## config.mk

```make
export PLATFORM = asap7
export DESIGN_NAME = tanh_lane_scheduler
export DESIGN_NICKNAME = d
export VERILOG_FILES = /design/src/rtl/tanh_sched_pkg.sv /design/src/rtl/tanh_resp_fifo.sv /design/src/rtl/tanh_lane_scheduler.sv
export SDC_FILE = /design/constraint.sdc
export NUM_CORES = 1
export LEC_CHECK = 0
export BUFFER_PORTS_ARGS = -buffer_cell BUFx2_ASAP7_75t_R
export CAP_MARGIN = 10
export CORE_UTILIZATION = 50
export CORNER = WC
export CTS_CLUSTER_DIAMETER = 5
export DETAILED_ROUTE_END_ITERATION = 12
export PLACE_DENSITY = 0.71
export SLEW_MARGIN = 20
export SYNTH_ARGS = -nofsm -noshare
export SYNTH_HDL_FRONTEND = slang
export SYNTH_HIERARCHICAL = 1
export SYNTH_MINIMUM_KEEP_SIZE = 0
export SYNTH_SLANG_ARGS = --single-unit
```

## constraint.sdc

```tcl
# times in ps, capacitances in fF
create_clock -name clk -period 1020 [get_ports clk]
set_input_delay 51 -clock clk [delete_from_list [all_inputs] [get_ports clk]]
set_output_delay 51 -clock clk [all_outputs]
set_load 10 [all_outputs]
```

## src/rtl/tanh_sched_pkg.sv

```systemverilog
// tanh_sched_pkg
// Shared constants and types for the tanh lane scheduler.
//   DATA_W / FRAC_W : Q5.11 operand format
//   UNIT_LAT        : fixed pipeline depth of the shared tanh unit
//   lane_tag_t      : owner record for one issue slot (both lanes)
//   SAT_HI / SAT_LO : saturated tanh outputs produced by the unit
package tanh_sched_pkg;

  localparam int DATA_W   = 16;
  localparam int FRAC_W   = 11;
  localparam int UNIT_LAT = 3;

  // Wide enough for the largest supported requester count (8).
  localparam int ID_W = 3;

  localparam logic signed [DATA_W-1:0] SAT_HI = 16'sd2038;
  localparam logic signed [DATA_W-1:0] SAT_LO = -16'sd2038;

  typedef struct packed {
    logic            v0;
    logic [ID_W-1:0] id0;
    logic            v1;
    logic [ID_W-1:0] id1;
  } lane_tag_t;

  function automatic logic tag_any(input lane_tag_t t);
    return t.v0 | t.v1;
  endfunction

endpackage

```

## src/rtl/tanh_resp_fifo.sv

```systemverilog
// tanh_resp_fifo
// Per-requester result FIFO. Upstream credits guarantee a write never
// meets a full FIFO; the full guard only protects the pointers.
//   clk, rst_n : clock, async active-low reset (empties the FIFO)
//   wr_en      : push wr_data
//   rd_en      : pop the head (ignored when empty)
//   rd_data    : head entry, forced to 0 while empty
//   empty      : no entries stored
module tanh_resp_fifo
  import tanh_sched_pkg::*;
#(
  parameter int DEPTH = 4,
  parameter int W     = DATA_W
) (
  input  logic         clk,
  input  logic         rst_n,
  input  logic         wr_en,
  input  logic [W-1:0] wr_data,
  input  logic         rd_en,
  output logic [W-1:0] rd_data,
  output logic         empty
);

  localparam int AW = $clog2(DEPTH);
  localparam logic [AW:0] PTR_ONE = (AW+1)'(1);

  logic [W-1:0] mem [DEPTH];
  logic [AW:0]  wr_ptr;
  logic [AW:0]  rd_ptr;
  logic         full;
  logic         do_wr;
  logic         do_rd;

  // Extra pointer MSB distinguishes full from empty.
  assign empty = (wr_ptr == rd_ptr);
  assign full  = (wr_ptr[AW] != rd_ptr[AW]) && (wr_ptr[AW-1:0] == rd_ptr[AW-1:0]);
  assign do_wr = wr_en & ~full;
  assign do_rd = rd_en & ~empty;

  always_ff @(posedge clk or negedge rst_n) begin
    if (!rst_n) begin
      wr_ptr <= '0;
      rd_ptr <= '0;
    end else begin
      if (do_wr) wr_ptr <= wr_ptr + PTR_ONE;
      if (do_rd) rd_ptr <= rd_ptr + PTR_ONE;
    end
  end

  always_ff @(posedge clk) begin
    if (do_wr) mem[wr_ptr[AW-1:0]] <= wr_data;
  end

  assign rd_data = empty ? '0 : mem[rd_ptr[AW-1:0]];

endmodule

```

## src/rtl/tanh_lane_scheduler.sv

```systemverilog
// tanh_lane_scheduler
// Shares one 2-lane tanh unit between NREQ requesters. Up to two operands
// are granted per cycle (round-robin), issued to the unit lanes, tracked by
// an owner tag through the unit latency and retired into per-requester
// response FIFOs.
//   clk, rst_n          : clock, async active-low reset
//   req_valid/ready/x   : per-requester operand stream (16 bits each)
//   resp_valid/ready/y  : per-requester result stream (FIFO head)
//   u_x0, u_x1, u_valid : registered unit lane inputs
//   u_y0, u_y1, u_valid_out : unit lane outputs
//   err                 : sticky unit/tag disagreement
module tanh_lane_scheduler
  import tanh_sched_pkg::*;
#(
  parameter int NREQ       = 4,
  parameter int RESP_DEPTH = 4
) (
  input  logic                     clk,
  input  logic                     rst_n,
  input  logic [NREQ-1:0]          req_valid,
  output logic [NREQ-1:0]          req_ready,
  input  logic [DATA_W*NREQ-1:0]   req_x,
  output logic [NREQ-1:0]          resp_valid,
  input  logic [NREQ-1:0]          resp_ready,
  output logic [DATA_W*NREQ-1:0]   resp_y,
  output logic [DATA_W-1:0]        u_x0,
  output logic [DATA_W-1:0]        u_x1,
  output logic                     u_valid,
  input  logic [DATA_W-1:0]        u_y0,
  input  logic [DATA_W-1:0]        u_y1,
  input  logic                     u_valid_out,
  output logic                     err
);

  localparam int CRED_W = $clog2(RESP_DEPTH + 1);
  localparam int IDX_W  = (NREQ > 1) ? $clog2(NREQ) : 1;
  localparam logic [CRED_W-1:0] CRED_ONE  = CRED_W'(1);
  localparam logic [CRED_W-1:0] CRED_FULL = CRED_W'(RESP_DEPTH);
  localparam logic [IDX_W-1:0]  IDX_ONE   = IDX_W'(1);
  localparam logic [IDX_W-1:0]  IDX_LAST  = IDX_W'(NREQ - 1);

  // Holds grants off for the first cycle out of reset so req_ready reads 0
  // while rst_n is low even if requesters already assert req_valid.
  logic active;

  logic [NREQ-1:0]  eligible;
  logic [NREQ-1:0]  grant;
  logic [IDX_W-1:0] rr;
  logic [IDX_W-1:0] rr_next;
  logic             g0_hit;
  logic             g1_hit;
  logic [IDX_W-1:0] g0_id;
  logic [IDX_W-1:0] g1_id;
  logic [IDX_W-1:0] last_id;

  lane_tag_t issue_tag;
  lane_tag_t tag_pipe [UNIT_LAT];
  lane_tag_t tail_tag;
  logic      tail_any;
  logic      armed;

  logic [NREQ-1:0]   fifo_wr;
  logic [DATA_W-1:0] fifo_wdata [NREQ];
  logic [NREQ-1:0]   fifo_empty;
  logic [NREQ-1:0]   pop;

  always_ff @(posedge clk or negedge rst_n) begin
    if (!rst_n) active <= 1'b0;
    else        active <= 1'b1;
  end

  // Round-robin: lane 0 takes the first eligible requester at or after rr,
  // lane 1 the next distinct eligible one.
  always_comb begin
    g0_hit  = 1'b0;
    g1_hit  = 1'b0;
    g0_id   = '0;
    g1_id   = '0;
    grant   = '0;
    last_id = '0;
    rr_next = rr;
    for (int k = 0; k < NREQ; k++) begin
      int idx;
      idx = int'(rr) + k;
      if (idx >= NREQ) idx = idx - NREQ;
      if (eligible[idx]) begin
        if (!g0_hit) begin
          g0_hit = 1'b1;
          g0_id  = IDX_W'(idx);
        end else if (!g1_hit) begin
          g1_hit = 1'b1;
          g1_id  = IDX_W'(idx);
        end
      end
    end
    if (g0_hit) grant[g0_id] = 1'b1;
    if (g1_hit) grant[g1_id] = 1'b1;
    last_id = g1_hit ? g1_id : g0_id;
    if (g0_hit) rr_next = (last_id == IDX_LAST) ? '0 : last_id + IDX_ONE;
  end

  assign req_ready = grant;

  always_ff @(posedge clk or negedge rst_n) begin
    if (!rst_n) rr <= '0;
    else        rr <= rr_next;
  end

  // Issue: the issue_tag register travels alongside u_x/u_valid, so after
  // UNIT_LAT further stages the tail lines up with the unit's output.
  always_ff @(posedge clk or negedge rst_n) begin
    if (!rst_n) begin
      u_x0      <= '0;
      u_x1      <= '0;
      u_valid   <= 1'b0;
      issue_tag <= '0;
    end else begin
      u_x0          <= g0_hit ? req_x[int'(g0_id)*DATA_W +: DATA_W] : '0;
      u_x1          <= g1_hit ? req_x[int'(g1_id)*DATA_W +: DATA_W] : '0;
      u_valid       <= g0_hit;
      issue_tag.v0  <= g0_hit;
      issue_tag.id0 <= ID_W'(g0_id);
      issue_tag.v1  <= g1_hit;
      issue_tag.id1 <= ID_W'(g1_id);
    end
  end

  always_ff @(posedge clk or negedge rst_n) begin
    if (!rst_n) begin
      for (int s = 0; s < UNIT_LAT; s++) tag_pipe[s] <= '0;
    end else begin
      tag_pipe[0] <= issue_tag;
      for (int s = 1; s < UNIT_LAT; s++) tag_pipe[s] <= tag_pipe[s-1];
    end
  end

  assign tail_tag = tag_pipe[UNIT_LAT-1];
  assign tail_any = tag_any(tail_tag);

  // After reset the unit may still flush results issued before reset; they
  // are ignored until the first valid tag reaches the tail.
  always_ff @(posedge clk or negedge rst_n) begin
    if (!rst_n) begin
      armed <= 1'b0;
      err   <= 1'b0;
    end else begin
      if (tail_any) armed <= 1'b1;
      if ((armed || tail_any) && (u_valid_out != tail_any)) err <= 1'b1;
    end
  end

  for (genvar i = 0; i < NREQ; i++) begin : g_req
    logic              hit0;
    logic              hit1;
    logic [CRED_W-1:0] credit;

    assign hit0          = tail_tag.v0 && (tail_tag.id0 == ID_W'(i));
    assign hit1          = tail_tag.v1 && (tail_tag.id1 == ID_W'(i));
    assign fifo_wr[i]    = hit0 | hit1;
    assign fifo_wdata[i] = hit0 ? u_y0 : u_y1;
    assign pop[i]        = resp_valid[i] & resp_ready[i];
    assign resp_valid[i] = ~fifo_empty[i];
    assign eligible[i]   = active & req_valid[i] & (credit != '0);

    always_ff @(posedge clk or negedge rst_n) begin
      if (!rst_n) begin
        credit <= CRED_FULL;
      end else begin
        case ({grant[i], pop[i]})
          2'b10:   credit <= credit - CRED_ONE;
          2'b01:   credit <= credit + CRED_ONE;
          default: credit <= credit;
        endcase
      end
    end

    tanh_resp_fifo #(
      .DEPTH (RESP_DEPTH),
      .W     (DATA_W)
    ) u_fifo (
      .clk     (clk),
      .rst_n   (rst_n),
      .wr_en   (fifo_wr[i]),
      .wr_data (fifo_wdata[i]),
      .rd_en   (pop[i]),
      .rd_data (resp_y[i*DATA_W +: DATA_W]),
      .empty   (fifo_empty[i])
    );
  end

endmodule

```

# Word level (Yosys, flattened, before mapping)
# Memories as Yosys holds them, arrays and structs flattened.
# Index checks and enable logic that the tools add are counted.
[word_totals] register_bits=97 ram_bits=256 input_bits=107 output_inout_bits=106 word_cells=235 n_memories=4
[classes] addsub=24 magnitude_cmp=12 eq_ne=28 shifts=2 mux=71 n_bitwise=34 reduce_logical=26
[memory_table] memory="g_req[0].u_fifo.mem" words=4 word_bits=16 rd=1 rd_ports_with_merged_regs=0 write_ports=1 line_no="tanh_resp_fifo.sv:27" text="logic [W-1:0] mem [DEPTH];"
[memory_table] memory="g_req[1].u_fifo.mem" words=4 word_bits=16 rd=1 rd_ports_with_merged_regs=0 write_ports=1 line_no="tanh_resp_fifo.sv:27"
[memory_table] memory="g_req[2].u_fifo.mem" words=4 word_bits=16 rd=1 rd_ports_with_merged_regs=0 write_ports=1 line_no="tanh_resp_fifo.sv:27"
[memory_table] memory="g_req[3].u_fifo.mem" words=4 word_bits=16 rd=1 rd_ports_with_merged_regs=0 write_ports=1 line_no="tanh_resp_fifo.sv:27"
[ops] op="16-bit two-way mux" n=10
[ops] op="32-bit by 4-bit less-than comparator with 1-bit output, second input constant" n=4
[ops] op="32-bit two-way mux" n=4
[ops] op="64-bit by 7-bit indexed part select with 16-bit output" n=2
[ops] op="3-bit by 1-bit adder with 3-bit output, second input constant" n=12
[ops] op="2-bit two-way mux" n=17
[ops] op="1-bit two-way mux" n=28
[ops] op="3-bit one-hot mux with 2 select lines" n=4
[ops] op="1-bit bitwise AND" n=20
[ops] op="2-bit equality test, second input constant" n=9
[ops] op="1-bit logical AND" n=15
[ops] op="2-bit by 1-bit equality test with 1-bit output, second input constant" n=6
[ops] op="3-bit equality test" n=4
[ops] op="3-bit nonzero test" n=4
[ops] op="3-bit by 1-bit subtractor with 3-bit output, second input constant" n=4
[ops] op="3-bit by 3-bit subtractor with 4-bit output, second input constant" n=3
[ops] op="3-bit greater-or-equal comparator, second input constant" n=3
[ops] op="1-bit binary-select mux with 2-bit select" n=4
[ops] op="2-bit equality test" n=4
[ops] op="4-bit two-way mux" n=2
[ops] op="1-bit inverter" n=8
[ops] op="2-bit nonzero test" n=4
[ops] op="2-bit by 2-bit adder with 3-bit output, second input constant" n=2
[ops] op="3-bit zero test" n=2
[ops] op="11 further kinds" n=22

# Depth between registers and ports, before layout
# Gate-level depths: netlist of the first run.
[depth] ltp_word=22 mapped_depth=13 ltp_nobuf=10

# Cells and area by module
# The synthesis of the first run kept the hierarchy.
[modules_own_cells] mod="tanh_resp_fifo at g_req[0].u_fifo ..." n_inst=3 cells_each=372 area_each_um2=48.872 seq_area_each_um2=20.937
[modules_own_cells] mod="tanh_lane_scheduler" n_inst=1 cells_each=618 area_each_um2=77.872 seq_area_each_um2=27.673
[modules_own_cells] mod="tanh_resp_fifo at g_req[2].u_fifo" n_inst=1 cells_each=371 area_each_um2=48.785 seq_area_each_um2=20.937

# Least setup slack after synthesis of the first run
# No wires, ideal clock.
[synth_timing] kind="flip-flop to flip-flop" startpoint="reg g_req[0].u_fifo.wr_ptr[0]" endpoint="reg g_req[0].credit[2]" setup_ps=38.7 arrival_time_ps=624.7 t_required_ps=981.3 path_slack_ps=356.6 path_stages_with_launch=13 n_path_buf=2 synth_period_minus_slack_ps=663.4 path_cell_list="DFFASRHQNx1 > XOR2x2 > OR3x1 > BUFx2 > BUFx3 > INVx1 > INVx1 > NAND2x1 > OR3x1 > AO21x1 > AOI21x1 > AO21x1 > XNOR2x1"
[synth_between] elab_chain_cells=5 elab_cells_between_ends=7 cone_classes="eq/ne (3); mux (1); bitwise (2); reduce/logical (1)"
[synth_rtl] element="start: declaration" line_no="tanh_resp_fifo.sv:28" text="logic [AW:0] wr_ptr;"
[synth_rtl] element="start signal: assignment" line_no="tanh_resp_fifo.sv:45" text="if (do_wr) wr_ptr <= wr_ptr + PTR_ONE;"
[synth_rtl] element="3-bit equality test (*)" line_no="tanh_resp_fifo.sv:35" text="assign empty = (wr_ptr == rd_ptr);"
[synth_rtl] element="via fifo_empty[0]" line_no="tanh_lane_scheduler.sv:64" text="logic [NREQ-1:0] fifo_empty;"
[synth_rtl] element="1-bit inverter (*)" line_no="tanh_lane_scheduler.sv:162" text="assign resp_valid[i] = ~fifo_empty[i];"
[synth_rtl] element="via resp_valid[0]" line_no="tanh_lane_scheduler.sv:23" text="output logic [NREQ-1:0] resp_valid,"
[synth_rtl] element="1-bit bitwise AND (*)" line_no="tanh_lane_scheduler.sv:161" text="assign pop[i] = resp_valid[i] & resp_ready[i];"
[synth_rtl] element="2-bit by 1-bit equality test with 1-bit output or 2-bit equality test (tied branches)" line_no="tanh_lane_scheduler.sv:169" text="case ({grant[i], pop[i]})"
[synth_rtl] element="3-bit one-hot mux with 2 select lines or 2-bit nonzero test (tied branches)"
[synth_rtl] element="end signal: assignment" line_no="tanh_lane_scheduler.sv:170" text="2'b10: credit <= credit - CRED_ONE;"
[synth_rtl] element="end signal: assignment" line_no="tanh_lane_scheduler.sv:171" text="2'b01: credit <= credit + CRED_ONE;"
[synth_rtl] element="end signal: assignment" line_no="tanh_lane_scheduler.sv:172" text="default: credit <= credit;"
[synth_rtl] element="end: declaration" line_no="tanh_lane_scheduler.sv:155" text="logic [CRED_W-1:0] credit;"
# Mark *: on every way through the listed nets, which the timed path passes. The rest lies on a longest branch.
# A chain may end at the register's enable or synchronous reset.

# Worst setup path after layout of the first run
[layout_timing] startpoint="reg active" endpoint="out req_ready[0]"
[layout_between] elab_chain_cells=20 elab_cells_between_ends=58 cone_classes="order compare (4); mux (43); bitwise (9); reduce/logical (2)"
[layout_rtl] element="start: declaration" line_no="tanh_lane_scheduler.sv:44" text="logic active;"
[layout_rtl] element="start signal: assignment" line_no="tanh_lane_scheduler.sv:68" text="if (!rst_n) active <= 1'b0;"
[layout_rtl] element="start signal: assignment" line_no="tanh_lane_scheduler.sv:69" text="else active <= 1'b1;"
[layout_rtl] element="1-bit bitwise AND (2 in a row)" line_no="tanh_lane_scheduler.sv:163" text="assign eligible[i] = active & req_valid[i] & (credit != '0);"
[layout_rtl] element="1-bit binary-select mux with 2-bit select" line_no="tanh_lane_scheduler.sv:86" text="if (eligible[idx]) begin"
[layout_rtl] element="1-bit two-way mux (not written as such) (2 in a row)" line_no="tanh_lane_scheduler.sv:86"
[layout_rtl] element="1-bit two-way mux" line_no="tanh_lane_scheduler.sv:86"
[layout_rtl] element="2-bit two-way mux or 1-bit two-way mux (tied branches)" line_no="tanh_lane_scheduler.sv:87" text="if (!g0_hit) begin"
[layout_rtl] element="2-bit two-way mux or 1-bit two-way mux (tied branches)" line_no="tanh_lane_scheduler.sv:86"
[layout_rtl] element="2-bit two-way mux" line_no="tanh_lane_scheduler.sv:90" text="end else if (!g1_hit) begin"
[layout_rtl] element="2-bit two-way mux" line_no="tanh_lane_scheduler.sv:87"
[layout_rtl] element="[... 2 more ...]"
[layout_rtl] element="2-bit two-way mux" line_no="tanh_lane_scheduler.sv:87"
[layout_rtl] element="2-bit two-way mux" line_no="tanh_lane_scheduler.sv:86"
[layout_rtl] element="2-bit by 3-bit less-than comparator with 1-bit output (not written as such) or 2-bit by 1-bit greater-or-equal comparator with 1-bit output (tied branches)" line_no="tanh_lane_scheduler.sv:97" text="if (g1_hit) grant[g1_id] = 1'b1;"
[layout_rtl] element="1-bit logical AND (not written as such)" line_no="tanh_lane_scheduler.sv:97"
[layout_rtl] element="1-bit two-way mux (not written as such)" line_no="tanh_lane_scheduler.sv:97"
[layout_rtl] element="1-bit demux with 2-bit select" line_no="tanh_lane_scheduler.sv:97"
[layout_rtl] element="4-bit OR (no source line)"
[layout_rtl] element="4-bit two-way mux (*)" line_no="tanh_lane_scheduler.sv:97"
[layout_rtl] element="end: declaration" line_no="tanh_lane_scheduler.sv:21" text="output logic [NREQ-1:0] req_ready,"
# Mark *: on every way between the ends. The rest lies on a longest branch, timed or not. The select of a mux whose other input is x is not followed.

==> results of run 1 <==
metal layers:
layer	wire (um)	up-vias	part of all wire, %	global-route usage, %
M1	-	7614	-	-
M2	2270	10800	35	26.5
M3	3130	1499	49	23.7
M4	813	235	13	4.29
M5	218	0	3.4	2.95
M6	0	0	0	0
M7	0	-	0	0
layout by cell type, fill, tap and decap left out, drive strengths merged:
cell / synthesis / routed
AND3: 155 / 155
AOI211: 4 / 4
AOI21: 11 / 11
AO222: 16 / 16
NOR3: 4 / 4
AOI22: 3 / 3
MAJ: 2 / 2
NAND3: 4 / 4
AO33: 1 / 1
AND5: 1 / 1
AOI221: 2 / 2
AO221: 1 / 1
OA31: 4 / 4
OR2: 6 / 6
XNOR2: 40 / 40
AO32: 5 / 5
OA21: 133 / 133
OR4: 21 / 21
NOR2: 80 / 80
AND2: 113 / 113
AO22: 4 / 4
NAND2: 212 / 212
AND4: 68 / 68
CKINVDC: 0 / 6
INV: 224 / 239
AO21: 296 / 296
OA211: 134 / 134
DFFASRHQN: 97 / 97
BUF: 163 / 382
DFFHQN: 256 / 256
XOR2: 12 / 12
TIEHI: 5 / 98
OAI21: 4 / 4
OR3: 24 / 24
worst max path at each step:
stage	slack [ps]	end	start	cells past startpoint
floorplan	357	g_req[0].credit[2]	g_req[0].u_fifo/wr_ptr[0]	12
global placement	278	req_ready[0]	active	7
detailed placement	262	req_ready[0]	active	7
CTS	106	req_ready[0]	active	7
global route	74	req_ready[0]	active	7
finish	103	req_ready[0]	active	7
cells by family after synthesis:
kind of cell	after synthesis	synth area share (%)
adders and majority gates	2	0.0960
DFF	353	40.8
and+or+nand+nor	688	23.3
xor gates and xnor gates	52	3.17
AOI/OAI and AO/OA	618	23.5
buffers and inverters	387	9.12
other	5	0.0800
stage by stage:
stage | cell area, um2 | util (%) | hold WS, ps | power, W | cells
2_1_floorplan | 277 | - | 8.16 | 0.00179 | 2198
3_3_place_gp | 285 | 52.5 | 67.6 | 0.00192 | 2442
3_5_place_dp | 285 | 52.6 | 67.6 | 0.00193 | 2444
4_1_cts | 312 | 57.6 | 0.0946 | 0.00242 | 2595
5_1_grt | 314 | 57.9 | 0.101 | 0.00250 | 2610
6_report | 314 | 57.9 | 6.56 | 0.00243 | 2610
layout make-up:
class / count / area, um2 / area share [%]
clock buffer: 71 / 19.2 / 6.14
clock inverter: 21 / 3.37 / 1.07
inverter: 224 / 9.96 / 3.17
multi-input combinational: 1360 / 137 / 43.6
sequential: 353 / 111 / 35.5
tap: 172 / 5.02 / 1.60
tie: 98 / 4.29 / 1.37
timing repair buffer: 311 / 23.6 / 7.54
worst min-delay path, stage by stage:
cell	delay, ps
BUFx2	31
AO21x1	47
AO21x1	38
registers in the layout (all words and copies together) (netlist names):
signal / flops
u_x0: 16
rr: 2
armed: 1
g_req.u_fifo/rd_ptr: 12
u_x1: 16
tag_pipe: 18
active: 1
g_req.credit: 12
err: 1
g_req.u_fifo/wr_ptr: 12
issue_tag: 6
g_req.u_fifo/mem: 256
power groups by stage:
stage	Combinational, W	Clock [W]	Sequential [W]
3_5_place_dp	0.00124	0	0.000690
3_3_place_gp	0.00123	0	0.000690
4_1_cts	0.00125	0.000488	0.000682
2_1_floorplan	0.00112	0	0.000665
5_1_grt	0.00131	0.000501	0.000689
6_report	0.00126	0.000485	0.000680
what timing repair did:
action                                  4_1_cts  5_1_grt
hold buffers                                 59        7
hold endpoints to repair                     87        7
endpoints found under the setup margin        0        0
==> results.md, run 1 <==
- Largest stage delay on the critical path: 169 ps
- Critical path fanouts, max: 36
- Core outline area: 542 um2
- Setup slack of the critical path after layout: 103 ps
- Worst min path class: in -> reg
- Vias in the first global route: 18.2k
- CTS sink count: 353
- Maximum vdd ir drop: 2.31 mV
- Launch point of the worst hold path: u_y1[0]
- Setup repair after global routing missed its margin: false
- Fraction of power consumed by the clock network: 20.0%
- Setup-failing EPs final: 0
- Final weighted congestion of routability-driven global placement: 0.572
- Sum of net half-perimeters after detailed placement: 4350 um
- All-layer global routing usage: 11.7%
- Total Die Area: 644 um2
- Final worst-path cycle share: 89.9%
- Chip width: 25.4 um
- Clock slew at reported path FFs: 18 ps
- Post-CTS Setup Bufs: 0
- Routed vias/inst: 7.73
- Nets: 2504
- Synthesized area per cell: 0.130 um2
- Cell depth of the worst hold path: 3
- Clock root buffer: BUFx8
- Total standard cell area after synthesis: 273 um2
- Setup slack of the most critical reg-to-reg path: 255 ps
- Origin of the critical flop-to-flop path: active
- Power per unit of standard cell area: 7730 mW/mm2
- Remaining global-route overflow: 0
- Actual transition at the worst max-transition pin: 243 ps
- Antenna Diode Count: 0
- Share of synthesized registers carrying an async set or reset: 27.5%
- CTS tree: built
- RR Endpoint: g_req[0].credit[1]
- Crit path buf inv count: 2
- Max-slew headroom: 23.9%
- Critical path data required time: 969 ps
- Wire length of the first global-routing pass: 9760 um
- Clk_skew: 18.7 ps
- Die boundary height: 25.4 um
- First-iteration detailed-routing DRC count: 490
- Post-Route WL: 6440 um
- Net Switching: 0.00101 W
- Synth Register Bits: 353
- Critical Path AT: 866 ps
- Aggregate negative setup slack: 0 ps
- Cell row count: 86
- Length in cells of the worst reg-to-reg path: 8
- Fraction of layout cells with a size suffix above 1: 37.5%
- Number of inserted filler cells in the final layout: 2744
- Combinational Power Share: 51.9%
- Maximum operating frequency: 1090 MHz
- Leading post-synthesis cells by instance count: DFFHQNx1, AO21x1, INVx1
- PortBufs: 212
- Count of distinct cell types in the synthesized netlist: 50
- Worst slack after detailed placement: 262 ps
- Hold-critical path endpoint: g_req[2].u_fifo/mem[3][0]
- Fraction of post-synthesis cell area in the top cell type by area: 27.3%
- I/O pin cnt: 213
- Final-report hold violation count: 0
- Number of max-capacitance violations reported: 0
- Net switching fraction of the power: 41.7%
- Post-synthesis sequential area ratio: 40.8%
- Most common cell in the netlist: DFFHQNx1
- Lkg Pwr: 3580 nW
- Post-synth top area cell: DFFHQNx1
- Power share of the sequential group: 28.1%
- CP cell instances: NOR3x1 -> MAJx2 -> AO221x1 -> OR2x2 -> BUFx2 -> AO32x1 -> BUFx2
- Min Clock Period, post-route: 917 ps
- Clock network latency to the later pin of the worst-skew pair: 146 ps
- Dominant register cell in the synthesized netlist: DFFHQNx1
- Buffer levels on the longest clock path: 3
- Max-slew violation count: 0
- ANT nets after route: 0
- Nature of the critical path startpoint: flop
- Wire length per cell: 2.47 um
- Result of the run: completed
- Pin count of the biggest net entering global routing: 53
- Count of TritonRoute iterations in the first routing pass: 6
- Biggest area contributors in the synthesized netlist: DFFHQNx1, DFFASRHQNx1, AO21x1, NAND2x1, OA211x2
- Setup CP Type: reg -> out
- CTS H-tree depth: 2
- Cell Int Power: 0.00141 W
- Family with the most delay on the worst path: simple AND/OR/NAND/NOR gates
- Starting Density: 50.4%
- Most used cell along the critical path: BUFx2
- Count of unresolved DRC violations after routing: 0
- Num CTS Buffers: 49
- Kind of end point of the critical path: output port
- Vias after detailed routing: 20.2k
- Total of warnings raised by yosys: 36
- Layout area overhead: 14.8%
- Slowest library cell on the worst path: DFFASRHQNx1
- Number of cells produced by synthesis: 2105
No activity file was read; power rests on OpenSTA's default activity.
==> inputs of run 2 (changes only) <==
GPL_TIMING_DRIVEN = 0   (was unset)
==> run 2 against run 1 <==
- non-clock buffer count is 129 higher
- combinational power is 7% higher
- critical path depth is 4 higher
- final cell count is 5.1% higher
- critical endpoint is now req_ready[3]
- largest cell class unchanged
==> results.md, run 2 (same netlist as run 1, synthesis figures left out) <==
- Result of the run: completed
- CTS sink count: 353 (unchanged)
- Critical Path AT: 746 ps (-120 ps)
- Crit path buf inv count: 5 (+3)
- Final-report hold violation count: 0 (unchanged)
- Count of TritonRoute iterations in the first routing pass: 4 (-2)
- Setup-failing EPs final: 0 (unchanged)
- Final weighted congestion of routability-driven global placement: 0.584 (+2.2%)
- Starting Density: 50.4% (unchanged)
- Maximum vdd ir drop: 2.03 mV (-12%)
- Vias in the first global route: 19.2k (+5.6%)
- Clk_skew: 18.3 ps (-0.378 ps)
- Post-Route WL: 6820 um (+6.0%)
- ANT nets after route: 0 (unchanged)
- RR Endpoint: u_x1[1]
- Fraction of layout cells with a size suffix above 1: 40.7% (+3.2 points)
- First-iteration detailed-routing DRC count: 445 (-9.2%)
- Layout area overhead: 20.5%
- Clock slew at reported path FFs: 20 ps (about the same)
- Remaining global-route overflow: 0 (unchanged)
- Critical path fanouts, max: 10 (-72%)
- Routed vias/inst: 7.61 (-1.6%)
- Setup slack of the most critical reg-to-reg path: 353 ps (+98 ps)
- Max-slew headroom: 42.9% (+19 points)
- Kind of end point of the critical path: output port
- Core outline area: 542 um2 (unchanged)
- Worst min path class: in -> reg
- Length in cells of the worst reg-to-reg path: 12 (+4)
- Slowest library cell on the worst path: DFFASRHQNx1
- Wire length per cell: 2.49 um (+0.94%)
- Buffer levels on the longest clock path: 3 (unchanged)
- Worst slack after detailed placement: 376 ps (+114 ps)
- Worst hold-check slack: 4.98 ps (-1.58 ps)
- Largest stage delay on the critical path: 122 ps (-47 ps)
- Setup slack of the critical path after layout: 223 ps (+120 ps)
- Maximum operating frequency: 1250 MHz (+15%)
- Antenna Diode Count: 0 (unchanged)
- Quantity of gates resized following cts: 0
- Aggregate negative setup slack: 0 ps (unchanged)
- Worst setup path startpoint: g_req[0].credit[0]
- CP cell instances: AND3x2 -> OR3x1 -> AO22x1 -> AO32x1 -> OR2x2 -> BUFx6f -> INVx4 -> BUFx12f -> AO21x1 -> BUFx6f -> BUFx2
- Final worst-path cycle share: 78.2% (-12 points)
- Critical path data required time: 969 ps (about the same)
- Post-route total power: 0.00255 W (+5.3%)
- Clock network latency to the later pin of the worst-skew pair: 144 ps (-2 ps)
- Chip width: 25.4 um (unchanged)
- PortBufs: 212 (unchanged)
- Wire length of the first global-routing pass: 10300 um (+5.4%)
- Vias after detailed routing: 20.9k (+3.4%)
- I/O pin cnt: 213 (unchanged)
- Power per unit of standard cell area: 7760 mW/mm2 (+0.34%)
- Count of unresolved DRC violations after routing: 0 (unchanged)
- Nature of the critical path startpoint: flop
- Number of max-capacitance violations reported: 0 (unchanged)
- Num CTS Buffers: 53 (+8.2%)
- Setup CP Type: reg -> out
- Nets: 2637 (+5.3%)
- Number of hold-repair buffers added at the cts stage: 53 (-10%)
- Die boundary height: 25.4 um (unchanged)
- Highest-count cells in the layout ignoring fill and taps: BUFx2, DFFHQNx1, AO21x1
- Max-slew violation count: 0 (unchanged)
- Pin count of the biggest net entering global routing: 43 (-19%)
- Family with the most delay on the worst path: simple AND/OR/NAND/NOR gates
- Instance area at placement: 299 um2 (+4.8%)
- Number of flip-flops in the largest register: 256 (unchanged)
- Clock root buffer: BUFx8
- Termination of the worst setup path: req_ready[3]
- Lkg Pwr: 3930 nW (+9.6%)
- Min Clock Period, post-route: 797 ps (-120 ps)
- Post-CTS Setup Bufs: 0 (unchanged)
- Most frequent standard cell in the layout excluding fill and tap cells: BUFx2
- CTS tree: built
- Most used cell along the critical path: BUFx6f
- CTS H-tree depth: 2 (unchanged)
- Setup repair after global routing missed its margin: false
- All-layer global routing usage: 12.5% (+0.77 points)
- Origin of the critical flop-to-flop path: g_req[0].credit[0]
- Final design area excluding fillers: 329 um2 (+5.0%)
- Levels on crit path: 11 (+4)
- Cell depth of the worst hold path: 5 (+2)
- Actual transition at the worst max-transition pin: 183 ps (-60.8 ps)
- Cell row count: 86 (unchanged)
- Total Die Area: 644 um2 (unchanged)
- Sum of net half-perimeters after detailed placement: 5070 um (+17%)
## run 2: where the power goes
part | total [W] | switching (W) | internal, W
combinational | 0.00135 | 0.000785 | 0.000561
clock | 0.000539 | 0.000179 | 0.000360
sequential | 0.000667 | 0.0000894 | 0.000576
## run 2: final cells by class
class	count	area, um2
Clock inverter	24	4.93
Timing Repair Buffer	277	20.9
Tie cell	98	4.29
Sequential cell	353	111
Inverter	224	9.96
Buffer	163	15.0
Clock buffer	71	21.1
Multi-Input combinational cell	1360	137
Fill cell	2801	212
Tap cell	172	5.02
## run 2: worst min-delay path by stage
stage / from / to / slack [ps]
after detailed placement: rst_n / g_req[2].u_fifo/wr_ptr[2] / 53
final: resp_ready[2] / g_req[2].u_fifo/rd_ptr[0] / 5
after CTS: req_x[27] / u_x0[11] / 0.4
after global routing: req_x[38] / u_x1[6] / 0.1
after floorplan: rst_n / g_req[0].credit[2] / 8
after global placement: tag_pipe[20] / tag_pipe[12] / 67
## run 2: tightest hold or removal path: stages
cell and delay, ps:
BUFx2 23, NAND2x1 25, INVx1 31, AOI21x1 20, NOR2x1 15
## run 2: per-stage QoR
step | utilization [%] | std cells
2_1_floorplan | - | 2198
3_3_place_gp | 55.0 | 2582
3_5_place_dp | 55.1 | 2584
4_1_cts | 60.6 | 2732
5_1_grt | 60.8 | 2742
6_report | 60.8 | 2742
## run 2: per-layer routing
| layer | wire length [um] | global-route usage (%) |
|---|---|---|
| M4 | 827 | 4.06 |
| M6 | 0 | 0 |
| M7 | 0 | 0 |
| M2 | 2370 | 27.6 |
| M5 | 169 | 2.21 |
| M3 | 3460 | 26.8 |
==> inputs of run 3 (changes only) <==
ABC_AREA = 1   (was unset)
PLACE_DENSITY = 0.7   (was 0.71)
clock period = 780 ps   (was 1020 ps; I/O delays follow)
==> run 3 against run 2 <==
- clock skew is 5.6 ps lower
- cell area increased by 25%
- largest cell class unchanged
- sequential share of layout area shrank 6.7 points
- non-clock buffer count is 191 higher
- synthesized area grew 24%
- worst setup slack worse by 190 ps
- die area rose by 22%
- count of clock-buffer cells in the layout rose by 28
- via count increased by 16%
==> results.md, run 3 <==
- Clk_skew: 12.7 ps (-5.56 ps)
- Clock network latency to the later pin of the worst-skew pair: 136 ps (-7 ps)
- PortBufs: 212 (unchanged)
- Final worst-path cycle share: 96.2%
- Fraction of layout cells with a size suffix above 1: 37.1% (-3.7 points)
- CTS tree: built
- Length in cells of the worst reg-to-reg path: 17 (+5)
- Number of max-capacitance violations reported: 0 (unchanged)
- Aggregate negative setup slack: 0 ps (unchanged)
- Critical path fanouts, max: 10 (unchanged)
- Nature of the critical path startpoint: flop
- Most used cell along the critical path: BUFx2
- Post-layout utilization of the core: 60.9% (+0.17 points)
- Num CTS Buffers: 67 (+26%)
- I/O pin cnt: 213 (unchanged)
- Count of TritonRoute iterations in the first routing pass: 5 (+1)
- Pin count of the biggest net entering global routing: 48 (+12%)
- Sum of net half-perimeters after detailed placement: 5990 um (+18%)
- Largest stage delay on the critical path: 101 ps (-20 ps)
- Cell row count: 96 (+12%)
- Total of warnings raised by yosys: 36 (unchanged)
- CP cell instances: BUFx12f -> INVx4 -> AOI21x1 -> OAI21x1 -> NAND2x2 -> BUFx2 -> INVx1 -> NOR2x1 -> OAI21x1 -> OAI21x1 -> BUFx2 -> AOI21x1 -> BUFx2 -> AO22x1 -> BUFx2 -> OA21x2 -> BUFx2
- Most frequent standard cell in the layout excluding fill and tap cells: BUFx2
- Core outline area: 673 um2 (+24%)
- Number of flip-flops in the largest register: 256 (unchanged)
- Nets: 3249 (+23%)
- Critical Path AT: 847 ps (+100 ps)
- Setup slack of the most critical reg-to-reg path: 30 ps (-324 ps)
- Vias after detailed routing: 24.1k (+16%)
- Vias in the first global route: 22.9k (+19%)
- Max-slew violation count: 0 (unchanged)
- Min Clock Period, post-route: 750 ps
- CTS H-tree depth: 3 (+1)
- Synth Register Bits: 353 (unchanged)
- Synthesized area per cell: 0.131 um2 (+1.0%)
- Worst hold-check slack: 3.64 ps (-1.33 ps)
- Routed vias/inst: 7.03 (-7.6%)
- Buffer levels on the longest clock path: 3 (unchanged)
- Remaining global-route overflow: 0 (unchanged)
- Clock root buffer: BUFx8
- ANT nets after route: 0 (unchanged)
- Total standard cell area after synthesis: 338 um2 (+24%)
- Max-slew headroom: 34.8% (-8.1 points)
- Slowest library cell on the worst path: DFFASRHQNx1
- Die boundary height: 28.0 um (+10%)
- Count of unresolved DRC violations after routing: 0 (unchanged)
- Critical path data required time: 876 ps (-93 ps)
- Final-report hold violation count: 0 (unchanged)
- Kind of end point of the critical path: flop
- Fraction of post-synthesis cell area in the top cell type by area: 22.1% (-5.3 points)
- Dominant register cell in the synthesized netlist: DFFHQNx1
- Result of the run: completed
- Clock slew at reported path FFs: 16 ps (-4 ps)
- Setup-failing EPs final: 0 (unchanged)
- Number of cells produced by synthesis: 2580 (+23%)
- First-iteration detailed-routing DRC count: 415 (-6.7%)
- Setup repair after global routing missed its margin: true
- Wire length per cell: 2.29 um (-7.9%)
- Final weighted congestion of routability-driven global placement: 0.597 (+2.2%)
- All-layer global routing usage: 12.0% (-0.50 points)
- Biggest area contributors in the synthesized netlist: DFFHQNx1, NAND3x1, OAI21x1, DFFASRHQNx1, OA21x2
- Actual transition at the worst max-transition pin: 209 ps (+26.0 ps)
- Total Die Area: 785 um2 (+22%)
- CTS sink count: 353 (unchanged)
- Worst min path class: in -> async
- Most common cell in the netlist: INVx1
- Wire length of the first global-routing pass: 12200 um (+19%)
- Leading post-synthesis cells by instance count: INVx1, OAI21x1, NAND2x1
- RR Endpoint: u_x0[12]
- Post-synthesis sequential area ratio: 32.9% (-7.9 points)
- Antenna Diode Count: 0 (unchanged)
- Starting Density: 50.3% (-0.18 points)
- Maximum operating frequency: 1330 MHz
- Layout area overhead: 21.2%
- Origin of the critical flop-to-flop path: rr[0]
- Highest-count cells in the layout ignoring fill and taps: BUFx2, INVx1, OAI21x1
- Share of synthesized registers carrying an async set or reset: 27.5% (unchanged)
- Chip width: 28.0 um (+10%)
- Post-Route WL: 7880 um (+15%)
- Count of distinct cell types in the synthesized netlist: 38 (-24%)
- Setup CP Type: reg -> reg
- Post-synth top area cell: DFFHQNx1
run 3: changes by cell type in the layout (fill, tap and decap cells not counted), sizes merged, moves of 21 or more:
cell,change
AND2,-92
AND3,-133
AND4,-68
AO21,-224
AO22,+109
BUF,+219
INV,+200
NAND2,+100
NAND3,+269
OA21,+128
OA211,-134
OAI21,+312
OR3,-22
OR4,-21
run 3: area by class of cell:
class	count	area [um2]
multi-input cells	1570	187
repair buffers	400	30.2
plain buffers	231	20.9
clock buffers	99	26.4
fillers	3312	263
inverters	421	18.9
clock inverters	23	3.81
tie cells	98	4.29
flip-flops and latches	353	111
well taps	241	7.03
run 3: cells by family (layout without fill, tap and decap cells):
logic type               count (synthesis)  after routing  synth area share, %
AND/OR/NAND/NOR                        731            731                 27.0
AO/OA/AOI/OAI                          794            794                 26.1
adder cells (fa/ha/maj)                  1              1               0.0388
buffers and inverters                  652           1174                 11.7
XOR/XNOR                                44             44                 2.14
other                                    5             98               0.0646
flip-flops                             353            353                 32.9
run 3: what timing repair did:
item	in CTS	in global routing
endpoints found under the hold margin	134	0
gates resized for setup	4	15
hold buffers	168	0
pin swaps	4	10
setup buffers	7	11
setup endpoints to repair	4	15
run 3: worst max-delay path by stage:
stage | slack (ps) | startpoint | depth (start not counted) | endpoint
2_1_floorplan | 45 | rr[0] | 15 | g_req[3].credit[1]
3_3_place_gp | 52 | rr[0] | 15 | u_x1[6]
3_5_place_dp | 47 | rr[0] | 15 | u_x1[6]
4_1_cts | -15 | rr[0] | 12 | req_ready[2]
5_1_grt | -2 | rr[0] | 14 | req_ready[2]
6_report | 30 | rr[0] | 17 | u_x0[12]
run 3: per-layer routing:
layer | GRT usage, % | wire length, um | up-vias
M4 | 3.13 | 782 | 256
M6 | 0 | 0 | 0
M2 | 26.2 | 2760 | 13200
M1 | - | - | 9328
M5 | 3.70 | 320 | 2
M3 | 25.4 | 4020 | 1333
M7 | 0 | 0 | -
run 3: through the flow:
step | worst slack, ps | std cells | area (um2)
after floorplan | 44.7 | 2673 | 343
after global placement | 52.2 | 3126 | 365
after detailed placement | 46.9 | 3128 | 366
after CTS | -14.6 | 3425 | 409
after global routing | -2.34 | 3436 | 410
final | 29.5 | 3436 | 410
run 3: critical path, delay by kind of cell (launching register included):
kind / cells / cell delay [ps]
buffers and inverters: 8 / 292
and+or+nand+nor: 2 / 50
DFF: 1 / 101
AOI/OAI and AO/OA: 7 / 257
Power of run 3 is left out: the tool's default activity adds up to more than one toggle a clock period on the data nets, which glitch-free logic cannot reach.
